**src/rtl/npu_stream_pkg.sv**
```systemverilog
// Shared definitions for the NPU window streamer: FSM states, border modes,
// the 3x3 tap offset table and a constant clog2 helper.
package npu_stream_pkg;

    typedef enum logic [1:0] {
        ST_IDLE  = 2'd0,
        ST_RUN   = 2'd1,
        ST_DRAIN = 2'd2,
        ST_DONE  = 2'd3
    } state_t;

    localparam logic BORDER_SKIP = 1'b0;
    localparam logic BORDER_PAD  = 1'b1;

    localparam int NUM_TAPS = 9;

    // Tap offsets biased by +1 (0 means -1, 1 means 0, 2 means +1) so that all
    // coordinate arithmetic stays unsigned. Column-major tap order.
    localparam logic [1:0] TAP_DR1 [NUM_TAPS] = '{2'd0, 2'd1, 2'd2,
                                                  2'd0, 2'd1, 2'd2,
                                                  2'd0, 2'd1, 2'd2};
    localparam logic [1:0] TAP_DC1 [NUM_TAPS] = '{2'd0, 2'd0, 2'd0,
                                                  2'd1, 2'd1, 2'd1,
                                                  2'd2, 2'd2, 2'd2};

    // Ceiling log2; clog2(1) = 0.
    function automatic int clog2(input int value);
        int res;
        int rem;
        res = 0;
        rem = value - 1;
        while (rem > 0) begin
            res = res + 1;
            rem = rem >> 1;
        end
        return res;
    endfunction

endpackage

```
**src/rtl/tap_skid_fifo.sv**
```systemverilog
// Small circular skid buffer that absorbs in-flight ROM returns while the
// downstream FIFO is full. Reports occupancy so the issuer can throttle.
module tap_skid_fifo
    import npu_stream_pkg::*;
#(
    parameter int DEPTH = 3,
    parameter int WIDTH = 8,
    localparam int PTR_W = (clog2(DEPTH) < 1) ? 1 : clog2(DEPTH),
    localparam int CNT_W = clog2(DEPTH + 1)
) (
    input  logic             clk,
    input  logic             reset,
    input  logic             push,
    input  logic [WIDTH-1:0] push_data,
    input  logic             pop,
    output logic [WIDTH-1:0] pop_data,
    output logic [CNT_W-1:0] count,
    output logic             empty
);

    logic [WIDTH-1:0] mem_q [DEPTH];
    logic [PTR_W-1:0] wr_ptr_q, wr_ptr_d;
    logic [PTR_W-1:0] rd_ptr_q, rd_ptr_d;
    logic [CNT_W-1:0] count_q, count_d;
    logic             push_ok;
    logic             pop_ok;

    assign empty    = (count_q == '0);
    assign count    = count_q;
    assign pop_data = empty ? '0 : mem_q[rd_ptr_q];

    // Pointer wrap and occupancy update; overflow/underflow requests are dropped.
    always_comb begin
        push_ok  = push && (count_q < CNT_W'(DEPTH));
        pop_ok   = pop && !empty;
        wr_ptr_d = wr_ptr_q;
        rd_ptr_d = rd_ptr_q;
        if (push_ok) begin
            wr_ptr_d = (wr_ptr_q == PTR_W'(DEPTH - 1)) ? '0 : wr_ptr_q + PTR_W'(1);
        end
        if (pop_ok) begin
            rd_ptr_d = (rd_ptr_q == PTR_W'(DEPTH - 1)) ? '0 : rd_ptr_q + PTR_W'(1);
        end
        count_d = count_q + CNT_W'(push_ok) - CNT_W'(pop_ok);
    end

    // Pointer and count registers; reset flushes the buffer.
    always_ff @(posedge clk) begin
        if (reset) begin
            wr_ptr_q <= '0;
            rd_ptr_q <= '0;
            count_q  <= '0;
        end else begin
            wr_ptr_q <= wr_ptr_d;
            rd_ptr_q <= rd_ptr_d;
            count_q  <= count_d;
        end
    end

    // Storage write; contents need no reset because the count gates reads.
    always_ff @(posedge clk) begin
        if (push_ok) begin
            mem_q[wr_ptr_q] <= push_data;
        end
    end

endmodule

```
**src/rtl/npu_window_streamer.sv**
```systemverilog
// Walks a packed-pixel ROM and streams the 3x3 neighbourhood of every centre
// pixel into the NPU input FIFO, with lossless back-pressure via a skid buffer.
module npu_window_streamer
    import npu_stream_pkg::*;
#(
    parameter int IMG_W   = 640,
    parameter int IMG_H   = 480,
    parameter int PIX_W   = 8,
    parameter int WORD_W  = 64,
    parameter int OUT_W   = 32,
    parameter int ROM_LAT = 1,
    localparam int ADDR_W = (clog2(IMG_W * IMG_H * PIX_W / WORD_W) < 1) ? 1
                            : clog2(IMG_W * IMG_H * PIX_W / WORD_W)
) (
    input  logic              clk,
    input  logic              reset,
    input  logic              start,
    input  logic              border_mode,
    output logic              busy,
    output logic              done,
    output logic [ADDR_W-1:0] rom_addr,
    input  logic [WORD_W-1:0] rom_data,
    input  logic              fifo_full,
    output logic [OUT_W-1:0]  fifo_data,
    output logic              fifo_we
);

    localparam int LANES  = WORD_W / PIX_W;
    localparam int PA_W   = clog2(IMG_W * IMG_H);
    localparam int LANE_W = (clog2(LANES) < 1) ? 1 : clog2(LANES);
    localparam int ROW_W  = clog2(IMG_H + 2);
    localparam int COL_W  = clog2(IMG_W + 2);
    localparam int TAP_W  = clog2(NUM_TAPS);
    localparam int DEPTH  = ROM_LAT + 2;
    localparam int CNT_W  = clog2(DEPTH + 1);

    state_t             state_q, state_d;
    logic               mode_q, mode_d;
    logic [ROW_W-1:0]   row_q, row_d;
    logic [COL_W-1:0]   col_q, col_d;
    logic [TAP_W-1:0]   tap_q, tap_d;
    logic [ADDR_W-1:0]  rom_addr_q, rom_addr_d;

    logic               pipe_valid_q [ROM_LAT];
    logic               pipe_valid_d [ROM_LAT];
    logic [LANE_W-1:0]  pipe_lane_q  [ROM_LAT];
    logic [LANE_W-1:0]  pipe_lane_d  [ROM_LAT];
    logic               pipe_pad_q   [ROM_LAT];
    logic               pipe_pad_d   [ROM_LAT];

    logic [ROW_W-1:0]   row_b, row_first, row_last;
    logic [COL_W-1:0]   col_b, col_first, col_last;
    logic [PA_W-1:0]    pix_addr;
    int                 pix_int;
    logic               tap_pad;
    logic [ADDR_W-1:0]  word_addr;
    logic [LANE_W-1:0]  lane_cur;
    logic [CNT_W-1:0]   inflight;
    logic               issue;
    logic               drain_empty;

    logic [PIX_W-1:0]   lane_pix [LANES];
    logic               push_valid;
    logic [PIX_W-1:0]   push_pix;
    logic [PIX_W-1:0]   skid_head;
    logic [CNT_W-1:0]   skid_count;
    logic               skid_empty;

    // Split the ROM word into pixel lanes, lane 0 in the LSBs.
    for (genvar gi = 0; gi < LANES; gi++) begin : g_lane
        assign lane_pix[gi] = rom_data[gi*PIX_W +: PIX_W];
    end

    // Tap geometry: biased coordinates keep bounds checks free of signed wrap.
    always_comb begin
        row_first = (mode_q == BORDER_PAD) ? '0 : ROW_W'(1);
        row_last  = (mode_q == BORDER_PAD) ? ROW_W'(IMG_H - 1) : ROW_W'(IMG_H - 2);
        col_first = (mode_q == BORDER_PAD) ? '0 : COL_W'(1);
        col_last  = (mode_q == BORDER_PAD) ? COL_W'(IMG_W - 1) : COL_W'(IMG_W - 2);
        row_b     = row_q + ROW_W'(TAP_DR1[tap_q]);
        col_b     = col_q + COL_W'(TAP_DC1[tap_q]);
        tap_pad   = (row_b == '0) || (row_b > ROW_W'(IMG_H))
                 || (col_b == '0) || (col_b > COL_W'(IMG_W));
        pix_addr  = PA_W'(row_b - ROW_W'(1)) * PA_W'(IMG_W) + PA_W'(col_b - COL_W'(1));
        pix_int   = int'(pix_addr);
        word_addr = ADDR_W'(pix_int / LANES);
        lane_cur  = LANE_W'(pix_int % LANES);
    end

    // Count taps currently travelling through the ROM latency pipeline.
    always_comb begin
        inflight = '0;
        for (int i = 0; i < ROM_LAT; i++) begin
            inflight = inflight + CNT_W'(pipe_valid_q[i]);
        end
    end

    // Issue only when every outstanding tap is guaranteed a skid slot.
    assign issue = (state_q == ST_RUN)
                && ((int'(inflight) + int'(skid_count)) < DEPTH);

    // Last write leaves this cycle: nothing in flight and at most the popping entry.
    assign drain_empty = (inflight == '0)
                      && (skid_empty || ((skid_count == CNT_W'(1)) && fifo_we));

    // Next-state, scan counters and held ROM address.
    always_comb begin
        state_d    = state_q;
        mode_d     = mode_q;
        row_d      = row_q;
        col_d      = col_q;
        tap_d      = tap_q;
        rom_addr_d = (issue && !tap_pad) ? word_addr : rom_addr_q;
        case (state_q)
            ST_IDLE: begin
                if (start) begin
                    state_d = ST_RUN;
                    mode_d  = border_mode;
                    row_d   = (border_mode == BORDER_PAD) ? '0 : ROW_W'(1);
                    col_d   = (border_mode == BORDER_PAD) ? '0 : COL_W'(1);
                    tap_d   = '0;
                end
            end
            ST_RUN: begin
                if (issue) begin
                    if (tap_q == TAP_W'(NUM_TAPS - 1)) begin
                        tap_d = '0;
                        if (col_q == col_last) begin
                            col_d = col_first;
                            if (row_q == row_last) begin
                                state_d = ST_DRAIN;
                            end else begin
                                row_d = row_q + ROW_W'(1);
                            end
                        end else begin
                            col_d = col_q + COL_W'(1);
                        end
                    end else begin
                        tap_d = tap_q + TAP_W'(1);
                    end
                end
            end
            ST_DRAIN: begin
                if (drain_empty) begin
                    state_d = ST_DONE;
                end
            end
            ST_DONE: begin
                state_d = ST_IDLE;
            end
            default: begin
                state_d = ST_IDLE;
            end
        endcase
    end

    // Lane index and pad flag travel alongside the ROM read.
    always_comb begin
        pipe_valid_d[0] = issue;
        pipe_lane_d[0]  = lane_cur;
        pipe_pad_d[0]   = tap_pad;
        for (int i = 1; i < ROM_LAT; i++) begin
            pipe_valid_d[i] = pipe_valid_q[i-1];
            pipe_lane_d[i]  = pipe_lane_q[i-1];
            pipe_pad_d[i]   = pipe_pad_q[i-1];
        end
    end

    // Control and pipeline registers; reset aborts any frame in progress.
    always_ff @(posedge clk) begin
        if (reset) begin
            state_q    <= ST_IDLE;
            mode_q     <= BORDER_SKIP;
            row_q      <= '0;
            col_q      <= '0;
            tap_q      <= '0;
            rom_addr_q <= '0;
            for (int i = 0; i < ROM_LAT; i++) begin
                pipe_valid_q[i] <= 1'b0;
                pipe_lane_q[i]  <= '0;
                pipe_pad_q[i]   <= 1'b0;
            end
        end else begin
            state_q    <= state_d;
            mode_q     <= mode_d;
            row_q      <= row_d;
            col_q      <= col_d;
            tap_q      <= tap_d;
            rom_addr_q <= rom_addr_d;
            for (int i = 0; i < ROM_LAT; i++) begin
                pipe_valid_q[i] <= pipe_valid_d[i];
                pipe_lane_q[i]  <= pipe_lane_d[i];
                pipe_pad_q[i]   <= pipe_pad_d[i];
            end
        end
    end

    // Padded taps emerge as zero without touching the ROM data.
    assign push_valid = pipe_valid_q[ROM_LAT-1];
    assign push_pix   = pipe_pad_q[ROM_LAT-1] ? '0 : lane_pix[pipe_lane_q[ROM_LAT-1]];

    tap_skid_fifo #(
        .DEPTH (DEPTH),
        .WIDTH (PIX_W)
    ) u_skid (
        .clk       (clk),
        .reset     (reset),
        .push      (push_valid),
        .push_data (push_pix),
        .pop       (fifo_we),
        .pop_data  (skid_head),
        .count     (skid_count),
        .empty     (skid_empty)
    );

    assign fifo_we   = !skid_empty && !fifo_full;
    assign fifo_data = OUT_W'(skid_head);
    assign rom_addr  = rom_addr_d;
    assign busy      = (state_q == ST_RUN) || (state_q == ST_DRAIN);
    assign done      = (state_q == ST_DONE);

endmodule

```
**config.mk**
```make
export PLATFORM = ihp-sg13g2
export DESIGN_NAME = npu_window_streamer
export DESIGN_NICKNAME = d
export VERILOG_FILES = /design/src/rtl/npu_stream_pkg.sv /design/src/rtl/tap_skid_fifo.sv /design/src/rtl/npu_window_streamer.sv
export SDC_FILE = /design/constraint.sdc
export NUM_CORES = 1
export LEC_CHECK = 0
export ABC_AREA = 1
export BUFFER_PORTS_ARGS = -buffer_cell sg13g2_buf_2
export CORE_ASPECT_RATIO = 1.1
export CORE_MARGIN = 20
export CORE_UTILIZATION = 52
export CTS_BUF_LIST = sg13g2_buf_4
export DETAILED_ROUTE_END_ITERATION = 10
export GPL_TIMING_DRIVEN = 0
export HOLD_SLACK_MARGIN = 0.06
export PLACE_DENSITY = 0.84
export SLEW_MARGIN = 20
export SYNTH_ARGS = -nofsm -noshare
export SYNTH_HDL_FRONTEND = slang
export SYNTH_SLANG_ARGS = --single-unit
```
**constraint.sdc**
```tcl
create_clock -name clk -period 3.1 [get_ports clk]
set_input_delay 0.155 -clock clk [delete_from_list [all_inputs] [get_ports clk]]
set_output_delay 0.155 -clock clk [all_outputs]
set_load 0.02 [all_outputs]
```
### Yosys cells after proc, flatten, opt, wreduce, memory -nomap -nowiden

Memory sizes are Yosys's and may differ from the RTL's. A register that Yosys moved wholly into a read port is not among the register bits.
Index checks and enable logic that the tools add are counted.

| operators by class | value |
|---|---|
| add/subtract/negate cells | 13 |
| multiply operators | 1 |
| div/mod/pow operators | 0 |
| magnitude comparators | 6 |
| equality and inequality tests | 16 |
| shifts and indexed selects | 0 |
| muxes and demuxes | 52 |
| bitwise logic cells | 2 |
| reductions and logical operators | 29 |

Operators by type and width:

| cell | number |
|---|---|
| 9-bit two-way mux | 5 |
| 10-bit two-way mux | 4 |
| 8-bit two-way mux | 4 |
| 2-bit two-way mux | 14 |
| 8-bit binary-select mux with 3-bit select | 1 |
| 10-bit one-hot mux with 2 select lines | 1 |
| 19-bit adder | 1 |
| 19-bit by 3-bit multiplier with 12-bit output, second input constant | 1 |
| 9-bit one-hot mux with 2 select lines | 1 |
| 16-bit two-way mux | 1 |
| 1-bit two-way mux | 15 |
| 2-bit != test, second input constant | 7 |
| 4-bit two-way mux | 3 |
| 6-bit AND reduction | 2 |
| 10-bit by 1-bit subtractor with 11-bit output, second input constant | 1 |
| 10-bit by 1-bit adder with 10-bit output, second input constant | 1 |
| 10-bit by 2-bit adder with 10-bit output | 1 |
| 10-bit == test | 1 |
| 10-bit greater-than comparator, second input constant | 1 |
| 10-bit zero test | 1 |
| 9-bit by 1-bit subtractor with 10-bit output, second input constant | 1 |
| 9-bit by 1-bit adder with 9-bit output, second input constant | 1 |
| 9-bit by 2-bit adder with 9-bit output | 1 |
| 9-bit == test | 1 |
| 29 further kinds | 49 |

| word-level totals | value |
|---|---|
| register bits after elaboration | 48 |
| latch bits | 0 |
| bits in writable memories | 29 |
| ROM bits | 64 |
| bits of input ports | 69 |
| output and inout bits | 51 |
| word-level logic and storage cells | 134 |
| memories | 6 |

Memories:

| memory | words | bits a word | rd ports | clocked after memory_dff | wr ports | line | RTL |
|---|---|---|---|---|---|---|---|
| (no name shown) | 16 | 2 | 1 | 0 | 0 | npu_window_streamer.sv:81 | `col_b = col_q + COL_W'(TAP_DC1[tap_q]);` |
| (no name shown) | 16 | 2 | 1 | 0 | 0 | npu_window_streamer.sv:80 | `row_b = row_q + ROW_W'(TAP_DR1[tap_q]);` |
| u_skid.mem_q | 3 | 8 | 1 | 1 | 1 | tap_skid_fifo.sv:21 | `logic [WIDTH-1:0] mem_q [DEPTH];` |
| pipe_lane_q | 1 | 3 | 1 | 0 | 1 | npu_window_streamer.sv:46 | `logic [LANE_W-1:0] pipe_lane_q [ROM_LAT];` |
| pipe_pad_q | 1 | 1 | 1 | 0 | 1 | npu_window_streamer.sv:48 | `logic pipe_pad_q [ROM_LAT];` |
| pipe_valid_q | 1 | 1 | 1 | 0 | 1 | npu_window_streamer.sv:44 | `logic pipe_valid_q [ROM_LAT];` |

### Depth between registers and ports, before layout

Gate-level depths: netlist of the first run.

| depth | value |
|---|---|
| depth after elaboration | 12 |
| mapped depth | 34 |

### Hierarchy

Synthesis of the first run repeated with hierarchy kept, for this count alone.

| second synthesis, totals | value |
|---|---|
| cell total of the unflattened synthesis | 899 |
| area, all modules | 11127.4 um^2 |

Modules (own cells, without submodules):

| module | times used | cells an instance | area an instance (um^2) | seq. area each (um^2) |
|---|---|---|---|---|
| npu_window_streamer | 1 | 731 | 8273.4 | 2302.5 |
| tap_skid_fifo | 1 | 168 | 2854.1 | 1567.6 |

### Worst setup path before layout of the first run

No wires, ideal clock.

| timing path | value |
|---|---|
| path type | reg-to-reg |
| start point | register tap_q[0] |
| end point | register rom_addr_q[12] |
| data arrival time | 2548 ps |
| data required time | 2981 ps |
| path slack | 434 ps |
| cell stages (with the launch flop) | 26 |
| path buffers | 2 |
| cell sequence | dfrbpq_1 > inv_4 > o21ai_1 > a21oi_2 > nor3_1 > nand2_1 > xor2_1 > nand3_1 > buf_4 > nor3_2 > nand3_1 > buf_8 > inv_4 > xnor2_1 > inv_1 > nor2_1 > nor2_1 > nor2b_1 > nand2b_1 > and2_2 > inv_1 > nand2_1 > o21ai_1 > xnor2_1 > o21ai_1 > and2_1 |

| on the way | value |
|---|---|
| cells in the longest elaborated chain, start to end | 12 |
| elaborated cells between the ends (all ways) | 23 |

Ends and longest elaborated chain:

| element | line | RTL |
|---|---|---|
| start, declared | npu_window_streamer.sv:41 | `logic [TAP_W-1:0] tap_q, tap_d;` |
| start signal, assigned | npu_window_streamer.sv:188 | `tap_q <= tap_d;` |
| 4-bit inverter with 5-bit output (not written as such) (*) | npu_window_streamer.sv:80, npu_window_streamer.sv:81 |  |
| branches (longest 10 deep; another with 19-bit by 3-bit multiplier with 12-bit output) | -- |  |
| 16-bit two-way mux (*) | npu_window_streamer.sv:113 | `rom_addr_d = (issue && !tap_pad) ? word_addr : rom_addr_q;` |
| net rom_addr[12] | npu_window_streamer.sv:21 | `output logic [ADDR_W-1:0] rom_addr,` |
| end signal, assigned | npu_window_streamer.sv:189 | `rom_addr_q <= rom_addr_d;` |
| end, declared | npu_window_streamer.sv:42 | `logic [ADDR_W-1:0] rom_addr_q, rom_addr_d;` |

Mark *: on every way through the listed nets, which the timed path passes. The select of a mux whose other input is x is not followed.
A chain may end at the register's enable or synchronous reset.

### Final worst setup path of the first run

| timing path | value |
|---|---|
| start point | register tap_q[0] |
| end point | output rom_addr[14] |

| on the way | value |
|---|---|
| cells in the longest elaborated chain, start to end | 12 |
| elaborated cells between the ends (all ways) | 23 |

Ends and longest elaborated chain:

| element | line |
|---|---|
| 4-bit inverter with 5-bit output (not written as such) (*) | npu_window_streamer.sv:80, npu_window_streamer.sv:81 |
| branches (longest 10 deep; another with 19-bit by 3-bit multiplier with 12-bit output) | -- |
| 16-bit two-way mux (*) | npu_window_streamer.sv:113 |
| end, declared | npu_window_streamer.sv:21 |

Every way passes the cells marked *. The select of a mux whose other input is x is not followed.

==> metrics, run 1 <==
Cell Area, Synth=approximately 11,000 um2; GRT Util Overall=between 10% and 20%; Most Used Layer, Global Route=Metal2; nets=approximately 1,300; estimated wirelength of the detail-placed design=18,800 um; Post-Route WL=30,500 um; fin crit share=112%; setup violators final=12; Wirelength per Cell=24.3 um; DR iter-0 viols=664; tap cells=0; RR Startpoint=tap_q[0]; post-route minimum period=3.48 ns; sequential area share after synthesis=35.8%; TritonCTS Buffers=17; Via density=5.83; hold path start=border_mode; Clock Skew=0.0123 ns; crit path launch type=register; die width=approximately 180 um; Metal2 Track Usage GR=approximately 30%; CP Capture Type=output port; DIE AREA=approximately 34,000 um2; Remaining DRCs=0; Slowest-stage cell, CP=dfrbpq_2; Core ar.=roughly 20,000 um2; Worst Hold Class=in -> reg; dpl cell area=12,600 um2; Port-buffer cells=95; clock latency on the worst-skew pair=0.29 ns; Final Hold Viols=0; CP dominant cell by count=nand2_2; clock tree buffer depth=2; via count=7,301; WL Metal2=about 16,000 um; Detailed Routing Iterations Pass 1=5; max incr delay on CP=between 0.2 and 0.25 ns; share of cells above drive strength 1=around 22%; setup TNS=-1.90 ns; Worst Path Max Fanout=5; Crit. Startpoint=tap_q[0]; Tightest Pin Transition=0.431 ns; first-pass GRT wire length=about 41,000 um; fin worst setup slack=-0.376 ns; grt ovf=0; CTS tree=built; Rows=39; gpl congestion=0.533; area grow syn2layout=35.5%; Metal4 routed WL=3760 um; most frequent cells in the layout=190 x buf_1, 106 x buf_2, 99 x nand2_1, 87 x inv_1, 79 x tiehi; Die Ht=191 um; Reg clk slew, reported paths=0.05 ns; Metal3 track demand over resource=13.0%; root buffer cell=buf_4; max-fanout violation count=1; I/O pin count=120; Max Cap Viol=0; #FFs+latches synth=79; CTS H-tree depth=4; CTS Sinks=79; Metal4 usage=under 10%; most common cell after layout, fill and taps aside=buf_1; design area=14,600 um2; cell count after synthesis=871; Metal3 wire length=10,500 um; Detail Route Antenna Nets=0; Worst Path Required=2.94 ns; Slew Limit Fails=0; # diodes=0; status=finished, violations left; RSZ-0062 raised after global routing=yes; vias in the first global route=6,406; Synth Warn #=1; fmax=~0.29 GHz; initial antenna violation count=0; failing checks=max-fanout violations, negative setup slack; slew margin rel.=82.8%; Final Instance Count excl. Fillers=1,253; Distinct cells, synth=37; placed insts=1,090; largest net degree at the start of global routing=17; Data arrival, critical path=3.32 ns; Initial Util=53.6%; Mean Syn Cell Area=12.4 um2; crit path kind=reg -> out
[repair_timing]
item / 4_1_cts / 5_1_grt
pin swaps: 28 / 72
hold buffers: 0 / 1
resized for setup: 33 / 100
endpoints found under the hold margin: 0 / 1
setup endpoints to repair: 27 / 24
setup buffers: 117 / 77
[synth_stat cells (all sizes together)]
| cell | number | area [um2] |
|---|---|---|
| nand3 | 44 | 399 |
| nand3b | 1 | 12.7 |
| o21ai | 63 | 572 |
| inv | 107 | 606 |
| buf | 58 | 475 |
| dfrbpq | 79 | 3870 |
| nor3 | 43 | 405 |
| a221oi | 1 | 14.5 |
| nand2 | 151 | 1190 |
| tiehi | 1 | 7.26 |
| nor2b | 30 | 287 |
| nor2 | 93 | 704 |
| nor4 | 3 | 32.7 |
| xor2 | 10 | 145 |
| a21oi | 68 | 650 |
| nand2b | 47 | 432 |
| and2 | 4 | 38.1 |
| tielo | 1 | 7.26 |
| and3 | 1 | 12.7 |
| a22oi | 8 | 86.8 |
| or2 | 1 | 10.9 |
| a21o | 7 | 88.9 |
| nand4 | 3 | 32.7 |
| xnor2 | 37 | 537 |
| mux2 | 10 | 181 |
[metrics by stage]
step                util (%)  hold WS (ns)  setup slack [ns]
CTS                     68.5        0.0610         -0.000849
finish                  72.6         0.103            -0.376
detailed placement      62.3         0.282            -0.272
global placement        61.5         0.276             0.182
global route            72.6        0.0736            -0.663
floorplan                  -         0.264             0.434
[flip-flops by register name (all words and copies together) (netlist names), named ones only]
name / flops
u_skid.mem_q: 24
rom_addr_q: 16
col_q: 10
row_q: 9
tap_q: 4
pipe_lane_q: 3
state_q: 2
u_skid.count: 2
u_skid.rd_ptr_q: 2
u_skid.wr_ptr_q: 2
mode_q: 1
pipe_pad_q: 1
pipe_valid_q: 1
[layer usage]
| metal | vias to the layer above | share of wire [%] |
|---|---|---|
| Metal1 | 3478 | - |
| Metal2 | 3286 | 53 |
| Metal3 | 524 | 35 |
| Metal4 | 13 | 12 |
| Metal5 | - | 0.19 |
[final cells by class]
cell class | instances | area, um2
Multi-Input combinational cell | 625 | 6070
Clock inverter | 1 | 5.44
Tie cell | 103 | 748
Clock buffer | 17 | 247
Timing Repair Buffer | 263 | 2480
Inverter | 107 | 653
Sequential cell | 79 | 3880
Fill cell | 921 | 5530
Buffer | 58 | 557
[worst paths after layout]
path                            cells after the start  slack [ns]            endpoint
worst max-delay path                               30       -0.38        rom_addr[14]
worst min-delay path                                3        0.10              mode_q
worst max register to register                     30       -0.05      rom_addr_q[15]
worst min register to register                      2        0.29  u_skid.mem_q[2][1]
[critical path: cells and delay by family, from the launching register on]
kind                   cells  cell delay, ns
buffers and inverters      6            0.46
XOR/XNOR                   5            0.74
flip-flops                 1            0.22
AO/OA/AOI/OAI              1            0.12
AND/OR/NAND/NOR           18            1.48
[cell families (layout without fill, tap and decap cells)]
family / Yosys count / after routing / synth area share (%)
multiplexers: 10 / 10 / 1.68
other: 2 / 103 / 0.134
flip-flops: 79 / 79 / 35.8
AND/OR/NAND/NOR: 421 / 421 / 33.0
AO/OA/AOI/OAI: 147 / 147 / 13.1
XOR/XNOR: 47 / 47 / 6.32
buffers and inverters: 165 / 446 / 10.0
Power of run 1 is left out: the tool's default activity adds up to more than one toggle a clock period on the data nets, which glitch-free logic cannot reach.
==> inputs of run 2 (changes only) <==
--- a/config.mk
+++ b/config.mk
@@ -7,14 +7,16 @@
 export LEC_CHECK = 0
 export ABC_AREA = 1
 export BUFFER_PORTS_ARGS = -buffer_cell sg13g2_buf_2
+export CELL_PAD_IN_SITES_DETAIL_PLACEMENT = 2
+export CELL_PAD_IN_SITES_GLOBAL_PLACEMENT = 2
 export CORE_ASPECT_RATIO = 1.1
 export CORE_MARGIN = 20
-export CORE_UTILIZATION = 52
+export CORE_UTILIZATION = 35
 export CTS_BUF_LIST = sg13g2_buf_4
 export DETAILED_ROUTE_END_ITERATION = 10
 export GPL_TIMING_DRIVEN = 0
 export HOLD_SLACK_MARGIN = 0.06
-export PLACE_DENSITY = 0.84
+export PLACE_DENSITY = 0.92
 export SLEW_MARGIN = 20
 export SYNTH_ARGS = -nofsm -noshare
 export SYNTH_HDL_FRONTEND = slang
==> constraint.sdc (replaced) <==
create_clock -name clk -period 3.1 [get_ports clk]
set_input_delay 0.31 -clock clk [delete_from_list [all_inputs] [get_ports clk]]
set_output_delay 0.31 -clock clk [all_outputs]
set_load 0.02 [all_outputs]
==> run 2 against run 1 <==
  * The run still ends with max-fanout violations, negative setup slack unresolved
  * First-iteration DRC count fell by 11%
  * Critical path depth increased by 1
  * Clock skew up 0.0019 ns
  * Sequential cell count stayed put
  * Die area up 37%
  * Worst setup slack lost 0.42 ns
  * Cell count up 1.9%
  * Utilization shrank 23 points
  * Critical path type unchanged
==> metrics, run 2 (synthesis gave the netlist of run 1 again) <==
vias in the first global route=8,104 (+27%); WHS=0.225 ns (+0.122 ns); R2R Path End=rom_addr_q[12]; cts hold-fix bufs=0 (unchanged); Clock Skew=0.0142 ns (+0.00193 ns); Rows=48 (+23%); GRT Util Overall=12.7% (+2.2 points); CTS Sinks=79 (unchanged); crit path launch type=register; largest net degree at the start of global routing=17 (unchanged); setup violators final=24 (+12); I/O pin count=120 (unchanged); nets=1,347 (+1.8%); max-fanout violation count=1 (unchanged); gpl congestion=0.473 (-11%); # diodes=0 (unchanged); Remaining DRCs=0 (unchanged); estimated wirelength of the detail-placed design=23,400 um (+25%); post-route minimum period=3.90 ns (+0.422 ns); Die Ht=224 um (+17%); CP Capture Type=output port; CTS H-tree depth=4 (unchanged); Detailed Routing Iterations Pass 1=4 (-1); final core utilization=49.1% (-23 points); Port-buffer cells=95 (unchanged); Final Instance Count excl. Fillers=1,277 (+1.9%); tap cells=0 (unchanged); hold depth=4 (+1); slew margin rel.=84.5% (+1.7 points); Reg clk slew, reported paths=0.05 ns (about the same); max incr delay on CP=0.21 ns (about the same); Largest regs=u_skid.mem_q: 24 flops, rom_addr_q: 16 flops, col_q: 10 flops; DIE AREA=46,500 um2 (+37%); fin crit share=126% (+14 points); fin worst setup slack=-0.799 ns (-0.422 ns); Filler Cell Count=2,124 (+130%); DR iter-0 viols=588 (-11%); clock latency on the worst-skew pair=0.32 ns (+0.03 ns); Max Cap Viol=0 (unchanged); share of cells above drive strength 1=21.9% (-0.18 points); Worst Path Max Fanout=7 (+2); root buffer cell=buf_4; grt ovf=0 (unchanged); Post-Route WL=44,900 um (+47%); sequential standard cell area=3880 um2 (unchanged); most frequent cells in the layout=206 x buf_1, 109 x buf_2, 105 x nand2_1, 90 x inv_1, 79 x tiehi; Worst Path Required=2.79 ns (-0.15 ns); failing checks=max-fanout violations, negative setup slack; Via density=6.10 (+4.7%); RR Startpoint=tap_q[1]; clock tree buffer depth=2 (unchanged); initial antenna violation count=0 (unchanged); Critical Path Sink=rom_addr[14]; Tightest Pin Transition=0.388 ns (-0.0430 ns); FF-to-FF path depth=34 (+13%); die width=207 um (+17%); TritonCTS Buffers=17 (unchanged); Slowest-stage cell, CP=dfrbpq_2; Detail Route Antenna Nets=0 (unchanged); Largest Register=u_skid.mem_q; status=finished, violations left; placed insts=1,090 (unchanged); crit path kind=reg -> out; first-pass GRT wire length=64,900 um (+59%); R2R setup slack=-0.40 ns (-0.35 ns); via count=7,793 (+6.7%); Worst Hold Class=in -> reg; Final Hold Viols=0 (unchanged); Slew Limit Fails=0 (unchanged); RSZ-0062 raised after global routing=yes; CTS tree=built; most common cell after layout, fill and taps aside=buf_1; Wirelength per Cell=35.2 um (+45%); Initial Util=35.6% (-18 points); max FFs per register=24 (unchanged); area grow syn2layout=37.8%; Place WS=-0.339 ns (-0.0661 ns); Core ar.=30,300 um2 (+50%); Crit. Startpoint=tap_q[1]; multi-input logic area=6050 um2 (-0.33%); fmax=0.257 GHz (-11%); Data arrival, critical path=3.59 ns (+0.27 ns)
## run 2: cell count changes in the layout (fill, tap and decap cells not counted), moves of 2 or more
cell / previous run / this run
inv_1: 87 / 90
buf_1: 190 / 206
inv_2: 16 / 13
nor2_1: 68 / 65
a21oi_1: 54 / 56
nand2_2: 52 / 46
buf_2: 106 / 109
buf_8: 16 / 20
a21oi_2: 14 / 12
nand2_1: 99 / 105
nor2_2: 25 / 28
## run 2: area by class of cell
cell class / count / area share [%]
repair buffers: 288 / 18.7
clock inverters: 1 / 0.0366
tie cells: 103 / 5.02
multi-input cells: 625 / 40.6
plain buffers: 57 / 3.58
flip-flops and latches: 79 / 26.0
clock buffers: 17 / 1.66
inverters: 107 / 4.35
## run 2: per-layer routing
| metal | track usage, % | routed length [um] | vias to the layer above |
|---|---|---|---|
| Metal5 | 0 | 0 | - |
| Metal3 | 15.6 | 16000 | 347 |
| Metal4 | 2.41 | 3160 | 0 |
| Metal2 | 34.9 | 25700 | 3915 |
| Metal1 | - | - | 3531 |
## run 2: how the worst min path moves through the flow
stage                             from                 end  slack [ns]
finish                           reset            tap_q[1]        0.22
detailed placement  u_skid.mem_q[2][4]  u_skid.mem_q[2][4]        0.28
global placement    u_skid.mem_q[1][0]  u_skid.mem_q[1][0]        0.28
CTS                              reset            tap_q[1]        0.22
floorplan                     row_q[5]            row_q[5]        0.26
global route                     reset            tap_q[1]        0.20
## run 2: through the flow
step	setup TNS [ns]	area (um2)
6_report	-11.53	14900
3_5_place_dp	-3.56	12600
2_1_floorplan	0	11500
4_1_cts	-4.05	14800
3_3_place_gp	-0.108	12400
5_1_grt	-18.13	14900
## run 2: critical path, delay by kind of cell, from the launching register on
kind	cells	cell delay, ns
compound gates	5	0.45
xor+xnor	2	0.30
buf+inv	13	1.15
flops	1	0.21
simple gates	11	1.18
## run 2: what timing repair did
| item | 4_1_cts | 5_1_grt |
|---|---|---|
| setup buffers | 194 | 66 |
| gates cloned | 0 | 0 |
| setup endpoints to repair | 24 | 35 |
| endpoints found under the hold margin | 0 | 0 |
| pin swaps | 31 | 50 |
| resized for setup | 84 | 52 |
Power of run 2 is left out for the same reason.
